===== src/rtl/ui_pkg.sv =====
// Shared user-interface definitions: push-button FSM states and default
// timing constants used by the button conditioner and the sequencer top.
package ui_pkg;

    localparam int DEBOUNCE_CYCLES_DEF   = 10;
    localparam int LONG_PRESS_CYCLES_DEF = 100;
    localparam int SYNC_STAGES_DEF       = 2;

    typedef enum logic [1:0] {
        IDLE             = 2'd0,
        PRESS_DEBOUNCE   = 2'd1,
        HELD             = 2'd2,
        RELEASE_DEBOUNCE = 2'd3
    } btn_state_e;

endpackage


===== src/rtl/bit_synchronizer.sv =====
// Multi-flop synchroniser for a single asynchronous pad bit. Shared by all
// pad inputs that need to be brought into the clk domain.
module bit_synchronizer #(
    parameter int SYNC_STAGES = 2
) (
    input  logic clk,
    input  logic reset,
    input  logic d,
    output logic q
);

    logic [SYNC_STAGES-1:0] stages;

    // Shift the pad level through the flop chain; all stages clear on reset.
    always_ff @(posedge clk or posedge reset) begin
        if (reset) begin
            stages <= '0;
        end else begin
            stages <= {stages[SYNC_STAGES-2:0], d};
        end
    end

    assign q = stages[SYNC_STAGES-1];

endmodule


===== src/rtl/button_conditioner.sv =====
// Push-button front end: synchronise, debounce both edges, and emit
// single-cycle press / release / long-press strobes plus a clean level.
//
// state            | meaning
// -----------------+-------------------------------------------------------
// IDLE             | button released and stable
// PRESS_DEBOUNCE   | sync high, counting stable cycles before accepting press
// HELD             | press accepted, hold counter running
// RELEASE_DEBOUNCE | sync low, counting stable cycles before accepting release
module button_conditioner
    import ui_pkg::*;
#(
    parameter int DEBOUNCE_CYCLES   = DEBOUNCE_CYCLES_DEF,
    parameter int LONG_PRESS_CYCLES = LONG_PRESS_CYCLES_DEF,
    parameter int SYNC_STAGES       = SYNC_STAGES_DEF
) (
    input  logic clk,
    input  logic reset,
    input  logic button_raw,
    output logic pressed,
    output logic press_pulse,
    output logic release_pulse,
    output logic long_press_pulse
);

    localparam int DB_W   = $clog2(DEBOUNCE_CYCLES + 1);
    localparam int HOLD_W = $clog2(LONG_PRESS_CYCLES + 1);

    localparam logic [DB_W-1:0]   DB_LAST   = DB_W'(DEBOUNCE_CYCLES - 1);
    localparam logic [HOLD_W-1:0] HOLD_LAST = HOLD_W'(LONG_PRESS_CYCLES - 1);
    localparam logic [HOLD_W-1:0] HOLD_MAX  = HOLD_W'(LONG_PRESS_CYCLES);

    logic              sync;
    btn_state_e        state, state_next;
    logic [DB_W-1:0]   db_cnt, db_next;
    logic [HOLD_W-1:0] hold_cnt, hold_next;
    logic              press_next, release_next, long_next, pressed_next;
    logic              active_now, active_next;

    bit_synchronizer #(
        .SYNC_STAGES(SYNC_STAGES)
    ) u_sync (
        .clk  (clk),
        .reset(reset),
        .d    (button_raw),
        .q    (sync)
    );

    // Next-state, counter and strobe decode for the debounce FSM.
    always_comb begin
        state_next   = state;
        db_next      = db_cnt;
        hold_next    = hold_cnt;
        press_next   = 1'b0;
        release_next = 1'b0;
        long_next    = 1'b0;

        case (state)
            IDLE: begin
                if (sync) begin
                    state_next = PRESS_DEBOUNCE;
                    db_next    = '0;
                end
            end
            PRESS_DEBOUNCE: begin
                if (!sync) begin
                    state_next = IDLE;
                end else if (db_cnt == DB_LAST) begin
                    state_next = HELD;
                    press_next = 1'b1;
                    hold_next  = '0;
                end else begin
                    db_next = db_cnt + 1'b1;
                end
            end
            HELD: begin
                if (hold_cnt != HOLD_MAX) hold_next = hold_cnt + 1'b1;
                if (!sync) begin
                    state_next = RELEASE_DEBOUNCE;
                    db_next    = '0;
                end
            end
            RELEASE_DEBOUNCE: begin
                if (hold_cnt != HOLD_MAX) hold_next = hold_cnt + 1'b1;
                if (sync) begin
                    state_next = HELD;
                end else if (db_cnt == DB_LAST) begin
                    state_next   = IDLE;
                    release_next = 1'b1;
                end else begin
                    db_next = db_cnt + 1'b1;
                end
            end
            default: begin
                state_next = IDLE;
            end
        endcase

        active_now   = (state == HELD) || (state == RELEASE_DEBOUNCE);
        active_next  = (state_next == HELD) || (state_next == RELEASE_DEBOUNCE);
        pressed_next = active_next;
        // Long press only fires while the press is still live after this edge,
        // which keeps it from coinciding with the release strobe.
        if (active_now && active_next && (hold_cnt == HOLD_LAST)) long_next = 1'b1;
    end

    // State, counters and registered outputs.
    always_ff @(posedge clk or posedge reset) begin
        if (reset) begin
            state            <= IDLE;
            db_cnt           <= '0;
            hold_cnt         <= '0;
            pressed          <= 1'b0;
            press_pulse      <= 1'b0;
            release_pulse    <= 1'b0;
            long_press_pulse <= 1'b0;
        end else begin
            state            <= state_next;
            db_cnt           <= db_next;
            hold_cnt         <= hold_next;
            pressed          <= pressed_next;
            press_pulse      <= press_next;
            release_pulse    <= release_next;
            long_press_pulse <= long_next;
        end
    end

endmodule

===== config.mk =====
export PLATFORM = asap7
export DESIGN_NAME = button_conditioner
export DESIGN_NICKNAME = d
export VERILOG_FILES = /design/src/rtl/ui_pkg.sv /design/src/rtl/bit_synchronizer.sv /design/src/rtl/button_conditioner.sv
export SDC_FILE = /design/constraint.sdc
export NUM_CORES = 1
export LEC_CHECK = 0
export ABC_AREA = 0
export BUFFER_PORTS_ARGS = -buffer_cell BUFx2_ASAP7_75t_R
export CORE_MARGIN = 1
export CORE_UTILIZATION = 61
export CORNER = BC
export CTS_BUF_LIST = BUFx8_ASAP7_75t_R
export CTS_CLUSTER_DIAMETER = 50
export DETAILED_ROUTE_END_ITERATION = 10
export PLACE_DENSITY = 0.82
export SYNTH_ARGS = -nofsm -noshare
export SYNTH_HDL_FRONTEND = slang
export SYNTH_SLANG_ARGS = --single-unit

===== constraint.sdc =====
# times in ps, capacitances in fF
create_clock -name clk -period 250 [get_ports clk]
set_clock_uncertainty 10 [all_clocks]
set_input_delay 50 -clock clk [delete_from_list [all_inputs] [get_ports clk]]
set_output_delay 50 -clock clk [all_outputs]
set_load 1 [all_outputs]

After elaboration in Yosys (flattened, before gate mapping)
Cells that the tools add are included.
Word-level totals
  register bits: 19
  latch bits: 0
  memory bits (writable): 0
  bits in read-only memories: 0
  output and inout bits: 4
  memories kept: 0
Cells by class
  add/sub/neg operators: 2
  multipliers: 0
  div/mod/pow operators: 0
  $lt $le $gt $ge: 0
  equality and inequality tests: 14
  shifts and indexed selects: 0
  muxes and demuxes: 23
  bitwise logic cells: 0
  reduce and logical (&&, ||, !) cells: 9
Operators with widths (number)
  $mux W7: 3
  $mux W4: 5
  $pmux W4 S4: 1
  $pmux W7 S2: 1
  $mux W2: 6
  $eq A2 B2 Y1 const B: 4
  $pmux W2 S4: 1
  $reduce_and A4 Y1: 2
  $add A7 B1 Y7 const B: 1
  $eq A7 B7 Y1 const B: 1
  $ne A7 B7 Y1 const B: 1
  $mux W1: 6
  $ne A2 B1 Y1 const B: 3
  $ne A2 B2 Y1 const B: 3
  $add A4 B1 Y4 const B: 1
  $eq A4 B4 Y1 const B: 1
  $eq A2 B1 Y1 const B: 1
  $logic_and A1 B1 Y1: 2
  $logic_not A2 Y1: 1
  $logic_or A1 B1 Y1: 2
  $reduce_bool A2 Y1: 1
  $reduce_or A2 Y1: 1

Depth between registers and ports, before layout
Gate-level depths: netlist of the first run.
  word-level depth: 9
  gate-level depth with buffers: 6
  mapped depth without buffers: 5

Hierarchy
Synthesis of the first run repeated with hierarchy kept, for this count alone.
Unflattened totals
  cells, all modules: 101
  area total of the unflattened synthesis: 14.551 um2
By module, submodules not included
  button_conditioner: instances 1, cells each 95, area an instance 13.530 um2
  bit_synchronizer: instances 1, cells each 6, area an instance 1.021 um2

Least setup slack after synthesis of the first run
OpenSTA, ideal clock, no wires.
  kind: register -> register
  start point: reg hold_cnt[1]
  end point: reg hold_cnt[6]
  library setup time: 15.3 ps
  arrival time: 154.7 ps
  required time: 224.7 ps
  path slack: 70.1 ps
  cell stages (with the launch flop): 6
  buffers on the path: 0
  clock period less this slack: 179.9 ps
  path through: DFFASRHQNx1 -> OR4x1 -> OR3x1 -> OR3x1 -> OA21x2 -> OAI21x1
Between the ends
  longest elaborated chain between the ends: 3
Ends and longest elaborated chain
  from (decl): line button_conditioner.sv:36  | logic [HOLD_W-1:0] hold_cnt, hold_next;
  from (signal assigned): line button_conditioner.sv:120  | hold_cnt <= hold_next;
  $add A7 B1 Y7 or $ne A7 B7 Y1 (tied branches): line button_conditioner.sv:77, button_conditioner.sv:84
  $mux W7 or $ne A2 B1 Y1 (tied branches)
  $pmux W7 S2 or $reduce_and A4 Y1 (tied branches)
Several ways; a longest one is shown, not always the timed one. The select of a mux whose other input is x is not followed.
A chain may end at the register's enable or synchronous reset.

Final worst setup path of the first run
  start point: reg pressed
  end point: out pressed
RTL lines
  from (decl): line button_conditioner.sv:20  | output logic pressed,
  from (signal assigned): line button_conditioner.sv:121  | pressed <= pressed_next;
No word-level cell between the ends.

==> impl_results.html, run 1 <==
<table>
<tr><th>Metric</th><th>Value</th></tr>
<tr><th colspan="2">Routing</th></tr>
<tr><td>Number of design rule violations left after detail routing</td><td>0</td></tr>
<tr><td>Number of detailed-route iterations in the first pass</td><td>2</td></tr>
<tr><td>Mean routed wirelength per cell</td><td>about 1.3 um</td></tr>
<tr><td>Count of nets left with antenna violations after detail routing</td><td>0</td></tr>
<tr><td>Violation count after the first detailed-routing iteration</td><td>32</td></tr>
<tr><td>Drt via density</td><td>just under 6</td></tr>
<tr><td>Post-detailed-routing wire length</td><td>198 um</td></tr>
<tr><td>M4 wire len</td><td>~20 um</td></tr>
<tr><td>Routed M2 length</td><td>75 um</td></tr>
<tr><td>Routed vias</td><td>between 900 and 1,000</td></tr>
<tr><td>Detail Route M3 WL</td><td>roughly 100 um</td></tr>
<tr><th colspan="2">Setup path</th></tr>
<tr><td>Largest fanout on the critical path</td><td>8</td></tr>
<tr><td>Critical path launch point</td><td>pressed$_DFF_PP0_</td></tr>
<tr><td>Path type of the worst setup path</td><td>flop to output pin</td></tr>
<tr><td>Startpoint of the lowest-slack register-to-register path</td><td>hold_cnt[1]$_DFFE_PP0P_</td></tr>
<tr><td>Kind of end point of the critical path</td><td>output pin</td></tr>
<tr><td>Arrival time worst endpoint</td><td>roughly 150 ps</td></tr>
<tr><td>Reg-to-reg setup timing slack</td><td>59 ps</td></tr>
<tr><td>Cells on worst reg2reg path</td><td>5</td></tr>
<tr><td>Critical R2R Capture</td><td>hold_cnt[6]$_DFFE_PP0P_</td></tr>
<tr><td>Required time at the endpoint of the critical path</td><td>around 190 ps</td></tr>
<tr><td>CP Launch Type</td><td>flop</td></tr>
<tr><th colspan="2">Placement</th></tr>
<tr><td>Port Buffers</td><td>6</td></tr>
<tr><td>Minimum setup slack after placement</td><td>63.1 ps</td></tr>
<tr><td>GP Congestion</td><td>slightly above 0.5</td></tr>
<tr><td>Post-Place Cells</td><td>between 150 and 200</td></tr>
<tr><td>Detail Placement HPWL</td><td>150 um</td></tr>
<tr><td>Dpl cell area</td><td>around 15 um^2</td></tr>
<tr><th colspan="2">GRT</th></tr>
<tr><td>First-pass GRT wire length</td><td>348 um</td></tr>
<tr><td>M3 Use GR</td><td>0.123</td></tr>
<tr><td>Total GRT Usage</td><td>0.0616</td></tr>
<tr><td>M4 track demand over resource</td><td>0.0175</td></tr>
<tr><td>Overflow after GRT</td><td>0</td></tr>
<tr><td>Via count of the first global-routing pass</td><td>roughly 810</td></tr>
<tr><td>Pin count of the biggest net entering global routing</td><td>19</td></tr>
<tr><td>Layer with the highest usage after global routing</td><td>M2</td></tr>
<tr><td>M2 demand-to-capacity share in global routing</td><td>0.142</td></tr>
<tr><th colspan="2">Logic synthesis</th></tr>
<tr><td>Total number of yosys warnings</td><td>1</td></tr>
<tr><td>Main area contributors after synthesis</td><td>DFFASRHQNx1_ASAP7_75t_R, INVx1_ASAP7_75t_R, OR3x1_ASAP7_75t_R</td></tr>
<tr><td>Most used flip-flop cell after synthesis</td><td>DFFASRHQNx1_ASAP7_75t_R</td></tr>
<tr><td>Cell type with the highest aggregate area in the netlist</td><td>DFFASRHQNx1_ASAP7_75t_R</td></tr>
<tr><td>Number of cells produced by synthesis</td><td>between 90 and 100</td></tr>
<tr><td>Number of synthesized register bits</td><td>18</td></tr>
<tr><td>Fraction of synthesized cell area taken by the top area cell type</td><td>0.506</td></tr>
<tr><td>Number of distinct library cells after synthesis</td><td>25</td></tr>
<tr><td>Proportion of synthesized chip area in sequential cells</td><td>0.506</td></tr>
<tr><td>Avg Inst Size Synth</td><td>between 0.1 and 0.15 um^2</td></tr>
<tr><td>Netlist area before placement</td><td>~13 um^2</td></tr>
<tr><td>Async set-reset flop share out of synthesis</td><td>1.00</td></tr>
<tr><th colspan="2">Clock network</th></tr>
<tr><td>H-tree lvl count</td><td>1</td></tr>
<tr><td>TritonCTS clock tree</td><td>done</td></tr>
<tr><td>Hold buffer count at cts</td><td>0</td></tr>
<tr><td>Post-CTS Setup Inserts</td><td>0</td></tr>
<tr><td>Number of cells upsized or downsized after cts</td><td>0</td></tr>
<tr><td>CTS Root Cell</td><td>BUFx8_ASAP7_75t_R</td></tr>
<tr><td>Bufs on Longest Clock Path</td><td>2</td></tr>
<tr><td>Worst-Skew Late Latency</td><td>around 33 ps</td></tr>
<tr><td>Clock tree sinks</td><td>18</td></tr>
<tr><td>Clock-pin transition on the worst setup and hold timing paths</td><td>~11 ps</td></tr>
<tr><td>TritonCTS Buffers</td><td>3</td></tr>
<tr><th colspan="2">Floorplan</th></tr>
<tr><td>Starting density of the core</td><td>0.632</td></tr>
<tr><td>Die extent in x</td><td>6.70 um</td></tr>
<tr><td>Total I/O pin count</td><td>7</td></tr>
<tr><td>Chip height</td><td>approximately 6.7 um</td></tr>
<tr><td>Core Rows</td><td>17</td></tr>
<tr><td>Total die area</td><td>44.9 um^2</td></tr>
<tr><td>Core area</td><td>about 21 um^2</td></tr>
<tr><th colspan="2">Layout</th></tr>
<tr><td>N_diodes</td><td>0</td></tr>
<tr><td>Final standard cell count with taps included and fillers excluded</td><td>155</td></tr>
<tr><td>Final design area excluding fillers</td><td>around 16 um^2</td></tr>
<tr><td>Layout cell share with drive strength beyond 1</td><td>0.190</td></tr>
<tr><td>Post-layout net count</td><td>around 130</td></tr>
<tr><td>Filler Cell Count</td><td>around 100</td></tr>
<tr><td>Layout Area Growth over Synthesis</td><td>20.1%</td></tr>
<tr><th colspan="2">Timing</th></tr>
<tr><td>Achievable frequency</td><td>4870 MHz</td></tr>
<tr><td>Total count of max-transition violations in the final report</td><td>0</td></tr>
<tr><td>Worst slew margin</td><td>0.674</td></tr>
<tr><td>Unrepaired setup endpoints after global routing</td><td>no</td></tr>
<tr><td>Final setup fails</td><td>0</td></tr>
<tr><td>Total negative setup slack</td><td>0 ps</td></tr>
<tr><td>Share of the clock period used by the worst path after layout</td><td>0.821</td></tr>
<tr><td>Final count of hold timing violations</td><td>0</td></tr>
<tr><td>Slew of the pin with the lowest slew margin</td><td>between 100 and 150 ps</td></tr>
<tr><td>Clock period minus final worst setup slack</td><td>around 210 ps</td></tr>
<tr><td>Setup slack of the critical path after layout</td><td>approximately 45 ps</td></tr>
<tr><th colspan="2">Pwr</th></tr>
<tr><td>Worst ir drop on vdd</td><td>approximately 9.4 mV</td></tr>
<tr><td>Pleak</td><td>around 7 nW</td></tr>
<tr><td>Power Density</td><td>around 25,000 nW/um^2</td></tr>
<tr><th colspan="2">Worst hold path</th></tr>
<tr><td>Min-Delay Startpoint</td><td>button_raw</td></tr>
<tr><td>Worst min-delay path category</td><td>input port to flop</td></tr>
<tr><td>Hold EP</td><td>u_sync.stages[0]$_DFF_PP0_</td></tr>
<tr><td>Number of stages on the worst hold path</td><td>1</td></tr>
<tr><th colspan="2">Run status</th></tr>
<tr><td>Status</td><td>completed</td></tr>
<tr><th colspan="2">Job</th></tr>
<tr><td>Max-cap violations</td><td>0</td></tr>
</table>
## area by class of cell
cell class,count,area (um^2),area share
timing repair buffer,6,0.437,0.0270
tie,18,0.787,0.0486
clock buffer,4,0.700,0.0432
tap,34,0.991,0.0613
inverter,21,0.948,0.0586
sequential,18,6.82,0.422
multi-input combinational,54,5.50,0.340
## state kept, by name, summed over array words and instances (netlist names)
register,count
pressed,1
long_press_pulse,1
db_cnt,4
release_pulse,1
hold_cnt,7
u_sync.stages,2
state,1
press_pulse,1
## critical path, stage by stage, from the launching register on
cell and delay, ps:
DFFASRHQNx1_ASAP7_75t_R 64, INVx1_ASAP7_75t_R 27, BUFx2_ASAP7_75t_R 20
## kinds of logic after synthesis
kind of cell,Yosys count,share of synthesized area
buffers and inverters,23,0.0823
DFF,18,0.506
other,1,0.00325
xor gates and xnor gates,2,0.0238
and+or+nand+nor,32,0.216
AOI/OAI and AO/OA,20,0.168
## worst max-delay path by stage
stage | depth (start not counted) | endpoint
finish | 2 | pressed
global route | 2 | pressed
CTS | 2 | pressed
detailed placement | 5 | hold_cnt[6]$_DFFE_PP0P_
global placement | 5 | hold_cnt[6]$_DFFE_PP0P_
floorplan | 5 | hold_cnt[6]$_DFFE_PP0P_
## cells in the mapped netlist (2+ instances only)
cell type	count
NAND2x1_ASAP7_75t_R	3
OR2x2_ASAP7_75t_R	3
AO21x1_ASAP7_75t_R	5
DFFASRHQNx1_ASAP7_75t_R	18
INVx1_ASAP7_75t_R	19
OA21x2_ASAP7_75t_R	4
OAI21x1_ASAP7_75t_R	3
INVx2_ASAP7_75t_R	2
AND3x1_ASAP7_75t_R	6
OR3x1_ASAP7_75t_R	8
AOI22x1_ASAP7_75t_R	3
AOI21x1_ASAP7_75t_R	3
AND4x1_ASAP7_75t_R	4
NOR2x1_ASAP7_75t_R	4
## through the flow
step                      hold WS [ps]  utilization  power, mW
after floorplan                   20.8            -      0.284
after global placement            21.3        0.726      0.294
after detailed placement          21.8        0.726      0.297
after CTS                         5.41        0.759      0.404
after global routing              4.37        0.759      0.416
final                             5.33        0.759      0.405
## layout by cell type (no fill, tap or decap), types with 2 or more instances in the layout
master                   instances
BUFx8_ASAP7_75t_R                4
BUFx2_ASAP7_75t_R                6
OR2x2_ASAP7_75t_R                3
INVx2_ASAP7_75t_R                2
INVx1_ASAP7_75t_R               19
AO21x1_ASAP7_75t_R               5
OAI21x1_ASAP7_75t_R              3
NAND2x1_ASAP7_75t_R              3
NOR2x1_ASAP7_75t_R               4
AND4x1_ASAP7_75t_R               4
TIEHIx1_ASAP7_75t_R             18
OA21x2_ASAP7_75t_R               4
AOI21x1_ASAP7_75t_R              3
AND3x1_ASAP7_75t_R               6
DFFASRHQNx1_ASAP7_75t_R         18
OR3x1_ASAP7_75t_R                8
AOI22x1_ASAP7_75t_R              3
## power breakdown
part	leakage, nW	total [mW]	internal (mW)	switching, mW
logic	4.50	0.140	0.0642	0.0761
registers	1.92	0.157	0.117	0.0400
clock network	0.609	0.107	0.0722	0.0347
## metal layers
metal,up-vias,part of all wire
M1,348,-
M2,490,0.38
M3,59,0.51
M4,5,0.10
M5,0,0.015
M6,0,0
M7,-,0
Note: power is estimated with default switching activity, not from simulation.
==> run 2: changes to the inputs <==
--- a/config.mk
+++ b/config.mk
@@ -5,15 +5,15 @@
 export SDC_FILE = /design/constraint.sdc
 export NUM_CORES = 1
 export LEC_CHECK = 0
-export ABC_AREA = 0
+export ABC_AREA = 1
 export BUFFER_PORTS_ARGS = -buffer_cell BUFx2_ASAP7_75t_R
 export CORE_MARGIN = 1
-export CORE_UTILIZATION = 61
+export CORE_UTILIZATION = 62
 export CORNER = BC
 export CTS_BUF_LIST = BUFx8_ASAP7_75t_R
 export CTS_CLUSTER_DIAMETER = 50
 export DETAILED_ROUTE_END_ITERATION = 10
-export PLACE_DENSITY = 0.82
+export PLACE_DENSITY = 0.83
 export SYNTH_ARGS = -nofsm -noshare
 export SYNTH_HDL_FRONTEND = slang
 export SYNTH_SLANG_ARGS = --single-unit
==> constraint.sdc (replaced) <==
# times in ps, capacitances in fF
create_clock -name clk -period 190 [get_ports clk]
set_clock_uncertainty 10 [all_clocks]
set_input_delay 38 -clock clk [delete_from_list [all_inputs] [get_ports clk]]
set_output_delay 38 -clock clk [all_outputs]
set_load 1 [all_outputs]
==> impl_results.html, run 2 <==
<table>
<tr><th>Metric</th><th>Value</th></tr>
<tr><th colspan="2">Timing</th></tr>
<tr><td>Setup slack of the critical path after layout</td><td>11.4 ps (-33.4 ps)</td></tr>
<tr><td>Final count of hold timing violations</td><td>0 (unchanged)</td></tr>
<tr><td>Slew of the pin with the lowest slew margin</td><td>105 ps (+0.598 ps)</td></tr>
<tr><td>Share of the clock period used by the worst path after layout</td><td>0.940</td></tr>
<tr><td>Clock period minus final worst setup slack</td><td>approximately 180 ps</td></tr>
<tr><td>Final setup fails</td><td>0 (unchanged)</td></tr>
<tr><td>Unrepaired setup endpoints after global routing</td><td>no</td></tr>
<tr><td>Achievable frequency</td><td>between 5000 and 6000 MHz</td></tr>
<tr><td>Total count of max-transition violations in the final report</td><td>0 (unchanged)</td></tr>
<tr><td>Total negative setup slack</td><td>0 ps (unchanged)</td></tr>
<tr><td>Worst slew margin</td><td>0.672 (-0.00187)</td></tr>
<tr><td>Hold WS</td><td>5.29 ps (-0.0349 ps)</td></tr>
<tr><th colspan="2">Routing</th></tr>
<tr><td>Mean routed wirelength per cell</td><td>1.24 um (-3.0%)</td></tr>
<tr><td>Drt via density</td><td>5.42 (-6.8%)</td></tr>
<tr><td>Number of design rule violations left after detail routing</td><td>0 (unchanged)</td></tr>
<tr><td>Routed vias</td><td>976 (+8.2%)</td></tr>
<tr><td>Count of nets left with antenna violations after detail routing</td><td>0 (unchanged)</td></tr>
<tr><td>Number of detailed-route iterations in the first pass</td><td>2 (unchanged)</td></tr>
<tr><td>Post-detailed-routing wire length</td><td>223 um (+13%)</td></tr>
<tr><td>Violation count after the first detailed-routing iteration</td><td>6 (-81%)</td></tr>
<tr><th colspan="2">GRT</th></tr>
<tr><td>Via count of the first global-routing pass</td><td>910 (+13%)</td></tr>
<tr><td>Pin count of the biggest net entering global routing</td><td>19 (unchanged)</td></tr>
<tr><td>Total GRT Usage</td><td>0.0634 (+0.00178)</td></tr>
<tr><td>Overflow after GRT</td><td>0 (unchanged)</td></tr>
<tr><td>First-pass GRT wire length</td><td>400 um (+15%)</td></tr>
<tr><th colspan="2">Clock network</th></tr>
<tr><td>CTS Root Cell</td><td>BUFx8_ASAP7_75t_R</td></tr>
<tr><td>TritonCTS Buffers</td><td>3 (unchanged)</td></tr>
<tr><td>Clock-pin transition on the worst setup and hold timing paths</td><td>11 ps (about the same)</td></tr>
<tr><td>TritonCTS clock tree</td><td>done</td></tr>
<tr><td>Number of cells upsized or downsized after cts</td><td>0 (unchanged)</td></tr>
<tr><td>Clock tree sinks</td><td>18 (unchanged)</td></tr>
<tr><td>Bufs on Longest Clock Path</td><td>2 (unchanged)</td></tr>
<tr><td>H-tree lvl count</td><td>1 (unchanged)</td></tr>
<tr><td>Worst-Skew Late Latency</td><td>34 ps (about the same)</td></tr>
<tr><td>Post-CTS Setup Inserts</td><td>0 (unchanged)</td></tr>
<tr><td>Hold buffer count at cts</td><td>1 (+1)</td></tr>
<tr><th colspan="2">Logic synthesis</th></tr>
<tr><td>Proportion of synthesized chip area in sequential cells</td><td>0.437 (-0.0699)</td></tr>
<tr><td>Most numerous cell in the Yosys netlist</td><td>NAND2x1_ASAP7_75t_R</td></tr>
<tr><td>Fraction of synthesized cell area taken by the top area cell type</td><td>0.437 (-0.0699)</td></tr>
<tr><td>Avg Inst Size Synth</td><td>0.140 um^2 (-0.56%)</td></tr>
<tr><td>Most used flip-flop cell after synthesis</td><td>DFFASRHQNx1_ASAP7_75t_R</td></tr>
<tr><td>Main area contributors after synthesis</td><td>DFFASRHQNx1_ASAP7_75t_R, NAND2x1_ASAP7_75t_R, OAI21x1_ASAP7_75t_R</td></tr>
<tr><td>Top cell types by occurrence after synthesis</td><td>NAND2x1_ASAP7_75t_R, DFFASRHQNx1_ASAP7_75t_R, INVx1_ASAP7_75t_R</td></tr>
<tr><td>Number of distinct library cells after synthesis</td><td>23 (-8.0%)</td></tr>
<tr><td>Number of cells produced by synthesis</td><td>112 (+17%)</td></tr>
<tr><td>Netlist area before placement</td><td>15.6 um^2 (+16%)</td></tr>
<tr><td>Async set-reset flop share out of synthesis</td><td>1.00 (unchanged)</td></tr>
<tr><td>Cell type with the highest aggregate area in the netlist</td><td>DFFASRHQNx1_ASAP7_75t_R</td></tr>
<tr><td>Number of synthesized register bits</td><td>18 (unchanged)</td></tr>
<tr><td>Total number of yosys warnings</td><td>1 (unchanged)</td></tr>
<tr><th colspan="2">Worst hold path</th></tr>
<tr><td>Worst min-delay path category</td><td>input port to flop</td></tr>
<tr><th colspan="2">Layout</th></tr>
<tr><td>Finished Core Util</td><td>0.786 (+0.0270)</td></tr>
<tr><td>N_diodes</td><td>0 (unchanged)</td></tr>
<tr><td>Area used by multi-input combinational logic</td><td>7.70 um^2 (+40%)</td></tr>
<tr><td>Highest-count cells in the layout ignoring fill and taps</td><td>NAND2x1_ASAP7_75t_R, DFFASRHQNx1_ASAP7_75t_R, TIEHIx1_ASAP7_75t_R</td></tr>
<tr><td>Commonest non-fill, non-tap cell in the layout</td><td>NAND2x1_ASAP7_75t_R</td></tr>
<tr><td>Layout cell share with drive strength beyond 1</td><td>0.222 (+0.0321)</td></tr>
<tr><td>Filler Cell Count</td><td>122 (+17%)</td></tr>
<tr><td>Number of flip-flops under the largest register name</td><td>7 (unchanged)</td></tr>
<tr><td>Largest Register</td><td>hold_cnt</td></tr>
<tr><td>Layout Area Growth over Synthesis</td><td>21.5%</td></tr>
<tr><td>Post-layout net count</td><td>148 (+18%)</td></tr>
<tr><td>Sequential cell area</td><td>6.82 um^2 (unchanged)</td></tr>
<tr><td>Largest registers</td><td>hold_cnt: 7 flops, db_cnt: 4 flops, u_sync.stages: 2 flops</td></tr>
<tr><td>Final design area excluding fillers</td><td>19.0 um^2 (+17%)</td></tr>
<tr><th colspan="2">Pwr</th></tr>
<tr><td>Power Density</td><td>23,500 nW/um^2 (-6.2%)</td></tr>
<tr><td>Sw Share</td><td>0.364 (-0.00899)</td></tr>
<tr><td>Share of total power in sequential cells</td><td>0.340 (-0.049)</td></tr>
<tr><td>Net Switching</td><td>0.162 mW (+7.4%)</td></tr>
<tr><td>Int Pwr</td><td>0.283 mW (+12%)</td></tr>
<tr><td>Pleak</td><td>9.15 nW (+30%)</td></tr>
<tr><td>Clock network power share</td><td>0.319 (+0.055)</td></tr>
<tr><td>Worst ir drop on vdd</td><td>13.8 mV (+46%)</td></tr>
<tr><td>Comb pwr share</td><td>0.342 (-0.005)</td></tr>
<tr><th colspan="2">Placement</th></tr>
<tr><td>Detail Placement HPWL</td><td>183 um (+22%)</td></tr>
<tr><td>Minimum setup slack after placement</td><td>13.9 ps (-49.1 ps)</td></tr>
<tr><td>Port Buffers</td><td>6 (unchanged)</td></tr>
<tr><td>Dpl cell area</td><td>18.2 um^2 (+18%)</td></tr>
<tr><td>GP Congestion</td><td>0.495 (-2.1%)</td></tr>
<tr><th colspan="2">Floorplan</th></tr>
<tr><td>Core area</td><td>24.1 um^2 (+13%)</td></tr>
<tr><td>Chip height</td><td>7.02 um (+4.8%)</td></tr>
<tr><td>Total I/O pin count</td><td>7 (unchanged)</td></tr>
<tr><td>Die extent in x</td><td>7.02 um (+4.8%)</td></tr>
<tr><td>Core Rows</td><td>18 (+1)</td></tr>
<tr><td>Total die area</td><td>49.3 um^2 (+9.8%)</td></tr>
<tr><td>Starting density of the core</td><td>0.647 (+0.0154)</td></tr>
<tr><th colspan="2">Setup path</th></tr>
<tr><td>CP Launch Type</td><td>flop</td></tr>
<tr><td>Arrival time worst endpoint</td><td>188 ps (+43 ps)</td></tr>
<tr><td>Path type of the worst setup path</td><td>flop to flop</td></tr>
<tr><td>Most Frequent Cell on Critical Path</td><td>NAND2x1_ASAP7_75t_R</td></tr>
<tr><td>Largest fanout on the critical path</td><td>6 (-2)</td></tr>
<tr><td>Highest cell delay on the worst timing path</td><td>47 ps (-17 ps)</td></tr>
<tr><td>Kind of cell with the highest combined delay on the critical path</td><td>simple AND/OR/NAND/NOR gates</td></tr>
<tr><td>Slowest cell on the critical path</td><td>DFFASRHQNx1_ASAP7_75t_R</td></tr>
<tr><td>Kind of end point of the critical path</td><td>flop</td></tr>
<tr><td>CP Buf/Inv Count</td><td>1 (-1)</td></tr>
<tr><td>Cells along the critical path</td><td>INVx1 &gt; NOR3x1 &gt; NAND3x1 &gt; NAND2x2 &gt; NAND2x1 &gt; NAND2x1</td></tr>
<tr><td>Required time at the endpoint of the critical path</td><td>199 ps (+9 ps)</td></tr>
<tr><th colspan="2">Job</th></tr>
<tr><td>Max-cap violations</td><td>0 (unchanged)</td></tr>
<tr><th colspan="2">Run status</th></tr>
<tr><td>Status</td><td>completed</td></tr>
</table>
run 2: changes by cell type after synthesis, sizes merged, moves of 4 or more:
| cell | delta |
|---|---|
| AND2 | +4 |
| AND4 | -4 |
| OR3 | -9 |
| OAI21 | +7 |
| AOI21 | +4 |
| NOR2 | +5 |
| NAND2 | +17 |
| NAND3 | +5 |
run 2: final cells by class:
class / instances / share of cell area
well taps: 36 / 0.0553
clock buffers: 4 / 0.0369
tie cells: 18 / 0.0415
multi-input cells: 72 / 0.406
inverters: 21 / 0.0561
flip-flops and latches: 18 / 0.359
repair buffers: 11 / 0.0453
run 2: kinds of logic after synthesis:
logic type | synth area share
AO/OA/AOI/OAI | 0.164
XOR/XNOR | 0.0103
buffers and inverters | 0.0681
flip-flops | 0.437
other | 0.00280
AND/OR/NAND/NOR | 0.318
run 2: routing by layer:
| metal | track usage | vias to the layer above | wire, um |
|---|---|---|---|
| M7 | 0 | - | 0 |
| M6 | 0 | 0 | 0 |
| M5 | 0.0207 | 0 | 3 |
| M4 | 0.0211 | 4 | 19 |
| M3 | 0.127 | 46 | 114 |
| M2 | 0.144 | 530 | 85 |
| M1 | - | 396 | - |
run 2: worst paths after layout:
check / from / end / slack [ps] / cells after the start
max: db_cnt[2]$_DFFE_PP0P_ / hold_cnt[2]$_DFFE_PP0P_ / 11 / 6
min: button_raw / u_sync.stages[0]$_DFF_PP0_ / 5 / 2
max in group asynchronous: reset / hold_cnt[3]$_DFFE_PP0P_ / 135 / 2
max reg2reg: db_cnt[2]$_DFFE_PP0P_ / hold_cnt[2]$_DFFE_PP0P_ / 11 / 6
min reg2reg: u_sync.stages[0]$_DFF_PP0_ / u_sync.stages[1]$_DFF_PP0_ / 22 / 1
min in group asynchronous: reset / u_sync.stages[0]$_DFF_PP0_ / 17 / 2
run 2: power by group through the flow:
stage	Clock, mW	Combinational [mW]	Sequential [mW]
after floorplan	0	0.121	0.156
after global placement	0	0.149	0.152
after detailed placement	0	0.152	0.153
after CTS	0.143	0.153	0.151
after global routing	0.149	0.160	0.153
final	0.142	0.152	0.151
run 2: per-stage QoR:
stage	total power [mW]	instances
2_1_floorplan	0.277	129
3_3_place_gp	0.301	175
3_5_place_dp	0.305	175
4_1_cts	0.448	180
5_1_grt	0.461	180
6_report	0.445	180
==> run 3: changes to the inputs <==
==> constraint.sdc (replaced) <==
# times in ps, capacitances in fF
create_clock -name clk -period 190 [get_ports clk]
set_clock_uncertainty 10 [all_clocks]
set_input_delay 47.5 -clock clk [delete_from_list [all_inputs] [get_ports clk]]
set_output_delay 47.5 -clock clk [all_outputs]
set_load 1 [all_outputs]
==> impl_results.html, run 3 (synthesis gave the netlist of run 2 again) <==
<table>
<tr><th>Metric</th><th>Value</th></tr>
<tr><th colspan="2">Routing</th></tr>
<tr><td>Count of nets left with antenna violations after detail routing</td><td>0 (unchanged)</td></tr>
<tr><td>Number of design rule violations left after detail routing</td><td>0 (unchanged)</td></tr>
<tr><td>Post-detailed-routing wire length</td><td>223 um (unchanged)</td></tr>
<tr><td>Number of detailed-route iterations in the first pass</td><td>3 (+1)</td></tr>
<tr><td>Violation count after the first detailed-routing iteration</td><td>13 (+7)</td></tr>
<tr><td>Drt via density</td><td>5.42 (about the same)</td></tr>
<tr><td>Mean routed wirelength per cell</td><td>1.25 um (+0.56%)</td></tr>
<tr><td>Routed vias</td><td>971 (-0.51%)</td></tr>
<tr><th colspan="2">Floorplan</th></tr>
<tr><td>Total die area</td><td>49.3 um^2 (unchanged)</td></tr>
<tr><td>Chip height</td><td>7.02 um (unchanged)</td></tr>
<tr><td>Starting density of the core</td><td>0.647 (unchanged)</td></tr>
<tr><td>Die extent in x</td><td>7.02 um (unchanged)</td></tr>
<tr><td>Total I/O pin count</td><td>7 (unchanged)</td></tr>
<tr><td>Core area</td><td>24.1 um^2 (unchanged)</td></tr>
<tr><td>Core Rows</td><td>18 (unchanged)</td></tr>
<tr><th colspan="2">Clock network</th></tr>
<tr><td>Bufs on Longest Clock Path</td><td>2 (unchanged)</td></tr>
<tr><td>Clock tree sinks</td><td>18 (unchanged)</td></tr>
<tr><td>Post-CTS Setup Inserts</td><td>0 (unchanged)</td></tr>
<tr><td>Number of cells upsized or downsized after cts</td><td>0 (unchanged)</td></tr>
<tr><td>Worst-Skew Late Latency</td><td>34 ps (about the same)</td></tr>
<tr><td>TritonCTS clock tree</td><td>done</td></tr>
<tr><td>CTS Root Cell</td><td>BUFx8_ASAP7_75t_R</td></tr>
<tr><td>Clock-pin transition on the worst setup and hold timing paths</td><td>11 ps (about the same)</td></tr>
<tr><td>Hold buffer count at cts</td><td>0 (-1)</td></tr>
<tr><td>H-tree lvl count</td><td>1 (unchanged)</td></tr>
<tr><td>TritonCTS Buffers</td><td>3 (unchanged)</td></tr>
<tr><th colspan="2">Layout</th></tr>
<tr><td>Number of flip-flops under the largest register name</td><td>7 (unchanged)</td></tr>
<tr><td>Layout Area Growth over Synthesis</td><td>21.0%</td></tr>
<tr><td>N_diodes</td><td>0 (unchanged)</td></tr>
<tr><td>Layout cell share with drive strength beyond 1</td><td>0.217 (-0.00544)</td></tr>
<tr><td>Post-layout net count</td><td>147 (-0.68%)</td></tr>
<tr><td>Largest Register</td><td>hold_cnt</td></tr>
<tr><td>Commonest non-fill, non-tap cell in the layout</td><td>NAND2x1_ASAP7_75t_R</td></tr>
<tr><td>Filler Cell Count</td><td>124 (+1.6%)</td></tr>
<tr><td>Finished Core Util</td><td>0.783 (-0.00302)</td></tr>
<tr><td>Highest-count cells in the layout ignoring fill and taps</td><td>NAND2x1_ASAP7_75t_R, DFFASRHQNx1_ASAP7_75t_R, TIEHIx1_ASAP7_75t_R</td></tr>
<tr><td>Largest registers</td><td>hold_cnt: 7 flops, db_cnt: 4 flops, u_sync.stages: 2 flops</td></tr>
<tr><th colspan="2">GRT</th></tr>
<tr><td>Overflow after GRT</td><td>0 (unchanged)</td></tr>
<tr><td>Pin count of the biggest net entering global routing</td><td>19 (unchanged)</td></tr>
<tr><td>First-pass GRT wire length</td><td>398 um (-0.50%)</td></tr>
<tr><td>Via count of the first global-routing pass</td><td>905 (-0.55%)</td></tr>
<tr><td>Total GRT Usage</td><td>0.0631 (-0.000295)</td></tr>
<tr><th colspan="2">Pwr</th></tr>
<tr><td>Worst ir drop on vdd</td><td>13.7 mV (-0.23%)</td></tr>
<tr><td>Pleak</td><td>9.11 nW (-0.48%)</td></tr>
<tr><td>Power Density</td><td>23,500 nW/um^2 (+0.22%)</td></tr>
<tr><th colspan="2">Worst hold path</th></tr>
<tr><td>Worst min-delay path category</td><td>input port to flop</td></tr>
<tr><td>Number of stages on the worst hold path</td><td>1 (-1)</td></tr>
<tr><th colspan="2">Timing</th></tr>
<tr><td>Total negative setup slack</td><td>0 ps (unchanged)</td></tr>
<tr><td>Share of the clock period used by the worst path after layout</td><td>0.940 (about the same)</td></tr>
<tr><td>Achievable frequency</td><td>5600 MHz (about the same)</td></tr>
<tr><td>Final count of hold timing violations</td><td>0 (unchanged)</td></tr>
<tr><td>Slew of the pin with the lowest slew margin</td><td>105 ps (+0.130 ps)</td></tr>
<tr><td>Unrepaired setup endpoints after global routing</td><td>no</td></tr>
<tr><td>Worst slew margin</td><td>0.672 (about the same)</td></tr>
<tr><td>Total count of max-transition violations in the final report</td><td>0 (unchanged)</td></tr>
<tr><td>Clock period minus final worst setup slack</td><td>179 ps (+0.0450 ps)</td></tr>
<tr><td>Final setup fails</td><td>0 (unchanged)</td></tr>
<tr><th colspan="2">Job</th></tr>
<tr><td>Max-cap violations</td><td>0 (unchanged)</td></tr>
<tr><th colspan="2">Run status</th></tr>
<tr><td>Status</td><td>completed</td></tr>
<tr><th colspan="2">Placement</th></tr>
<tr><td>Detail Placement HPWL</td><td>183 um (unchanged)</td></tr>
<tr><td>GP Congestion</td><td>0.495 (unchanged)</td></tr>
<tr><td>Port Buffers</td><td>6 (unchanged)</td></tr>
<tr><th colspan="2">Setup path</th></tr>
<tr><td>Arrival time worst endpoint</td><td>189 ps (about the same)</td></tr>
<tr><td>CP Launch Type</td><td>flop</td></tr>
<tr><td>Required time at the endpoint of the critical path</td><td>200 ps (about the same)</td></tr>
<tr><td>Highest cell delay on the worst timing path</td><td>55 ps (+8 ps)</td></tr>
<tr><td>Cells on worst reg2reg path</td><td>7 (+1)</td></tr>
<tr><td>Most Frequent Cell on Critical Path</td><td>NAND2x1_ASAP7_75t_R</td></tr>
<tr><td>Cells along the critical path</td><td>INVx3 &gt; NOR2x1 &gt; NAND2x1 &gt; OAI21x1 &gt; BUFx3 &gt; NAND3x1 &gt; NAND2x1</td></tr>
<tr><td>Slowest cell on the critical path</td><td>DFFASRHQNx1_ASAP7_75t_R</td></tr>
<tr><td>Path type of the worst setup path</td><td>flop to flop</td></tr>
<tr><td>Largest fanout on the critical path</td><td>4 (-2)</td></tr>
<tr><td>Kind of end point of the critical path</td><td>flop</td></tr>
</table>
==> run 3: stage by stage <==
stage	setup slack, ps	hold slack (ps)	power, mW	instances	area [um^2]
finish	11.4	2.67	0.444	179	18.9
global route	5.10	1.10	0.461	179	18.9
CTS	11.9	2.46	0.447	179	18.9
detailed placement	13.9	21.8	0.305	175	18.2
global placement	15.0	21.5	0.301	175	18.2
floorplan	14.0	20.8	0.277	129	16.4
==> run 3: area by class of cell <==
cell class                 instances  area, um^2  share of cell area
sequential                        18        6.82               0.361
clock buffer                       4       0.700              0.0370
tie                               18       0.787              0.0416
multi-input combinational         72        7.70               0.407
inverter                          21        1.06              0.0563
tap                               36        1.05              0.0555
timing repair buffer              10       0.787              0.0416
==> run 3: final timing paths <==
kind / to / slack [ps] / from
max: hold_cnt[2]$_DFFE_PP0P_ / 11 / hold_cnt[3]$_DFFE_PP0P_
min: u_sync.stages[0]$_DFF_PP0_ / 3 / button_raw
max reg2reg: hold_cnt[2]$_DFFE_PP0P_ / 11 / hold_cnt[3]$_DFFE_PP0P_
min reg2reg: u_sync.stages[1]$_DFF_PP0_ / 22 / u_sync.stages[0]$_DFF_PP0_
max in group asynchronous: hold_cnt[3]$_DFFE_PP0P_ / 125 / reset
min in group asynchronous: u_sync.stages[0]$_DFF_PP0_ / 27 / reset
==> run 3: power by group <==
group / internal, mW / switching (mW)
Clock: 0.0950 / 0.0465
Sequential: 0.127 / 0.0240
Combinational: 0.0607 / 0.0910
Total: 0.283 / 0.162
==> run 3: routing by layer <==
metal,up-vias,routed length (um),global-route usage
M7,-,0,0
M6,0,0,0
M5,0,3,0.0207
M4,4,21,0.0202
M3,46,113,0.125
M2,527,84,0.144
M1,394,-,-
==> run 3: worst max-delay path, delay by kind of cell (launching register included) <==
kind	cells	cell delay, ps
AO/OA/AOI/OAI	1	25
buffers and inverters	2	35
flip-flops	1	55
AND/OR/NAND/NOR	4	38
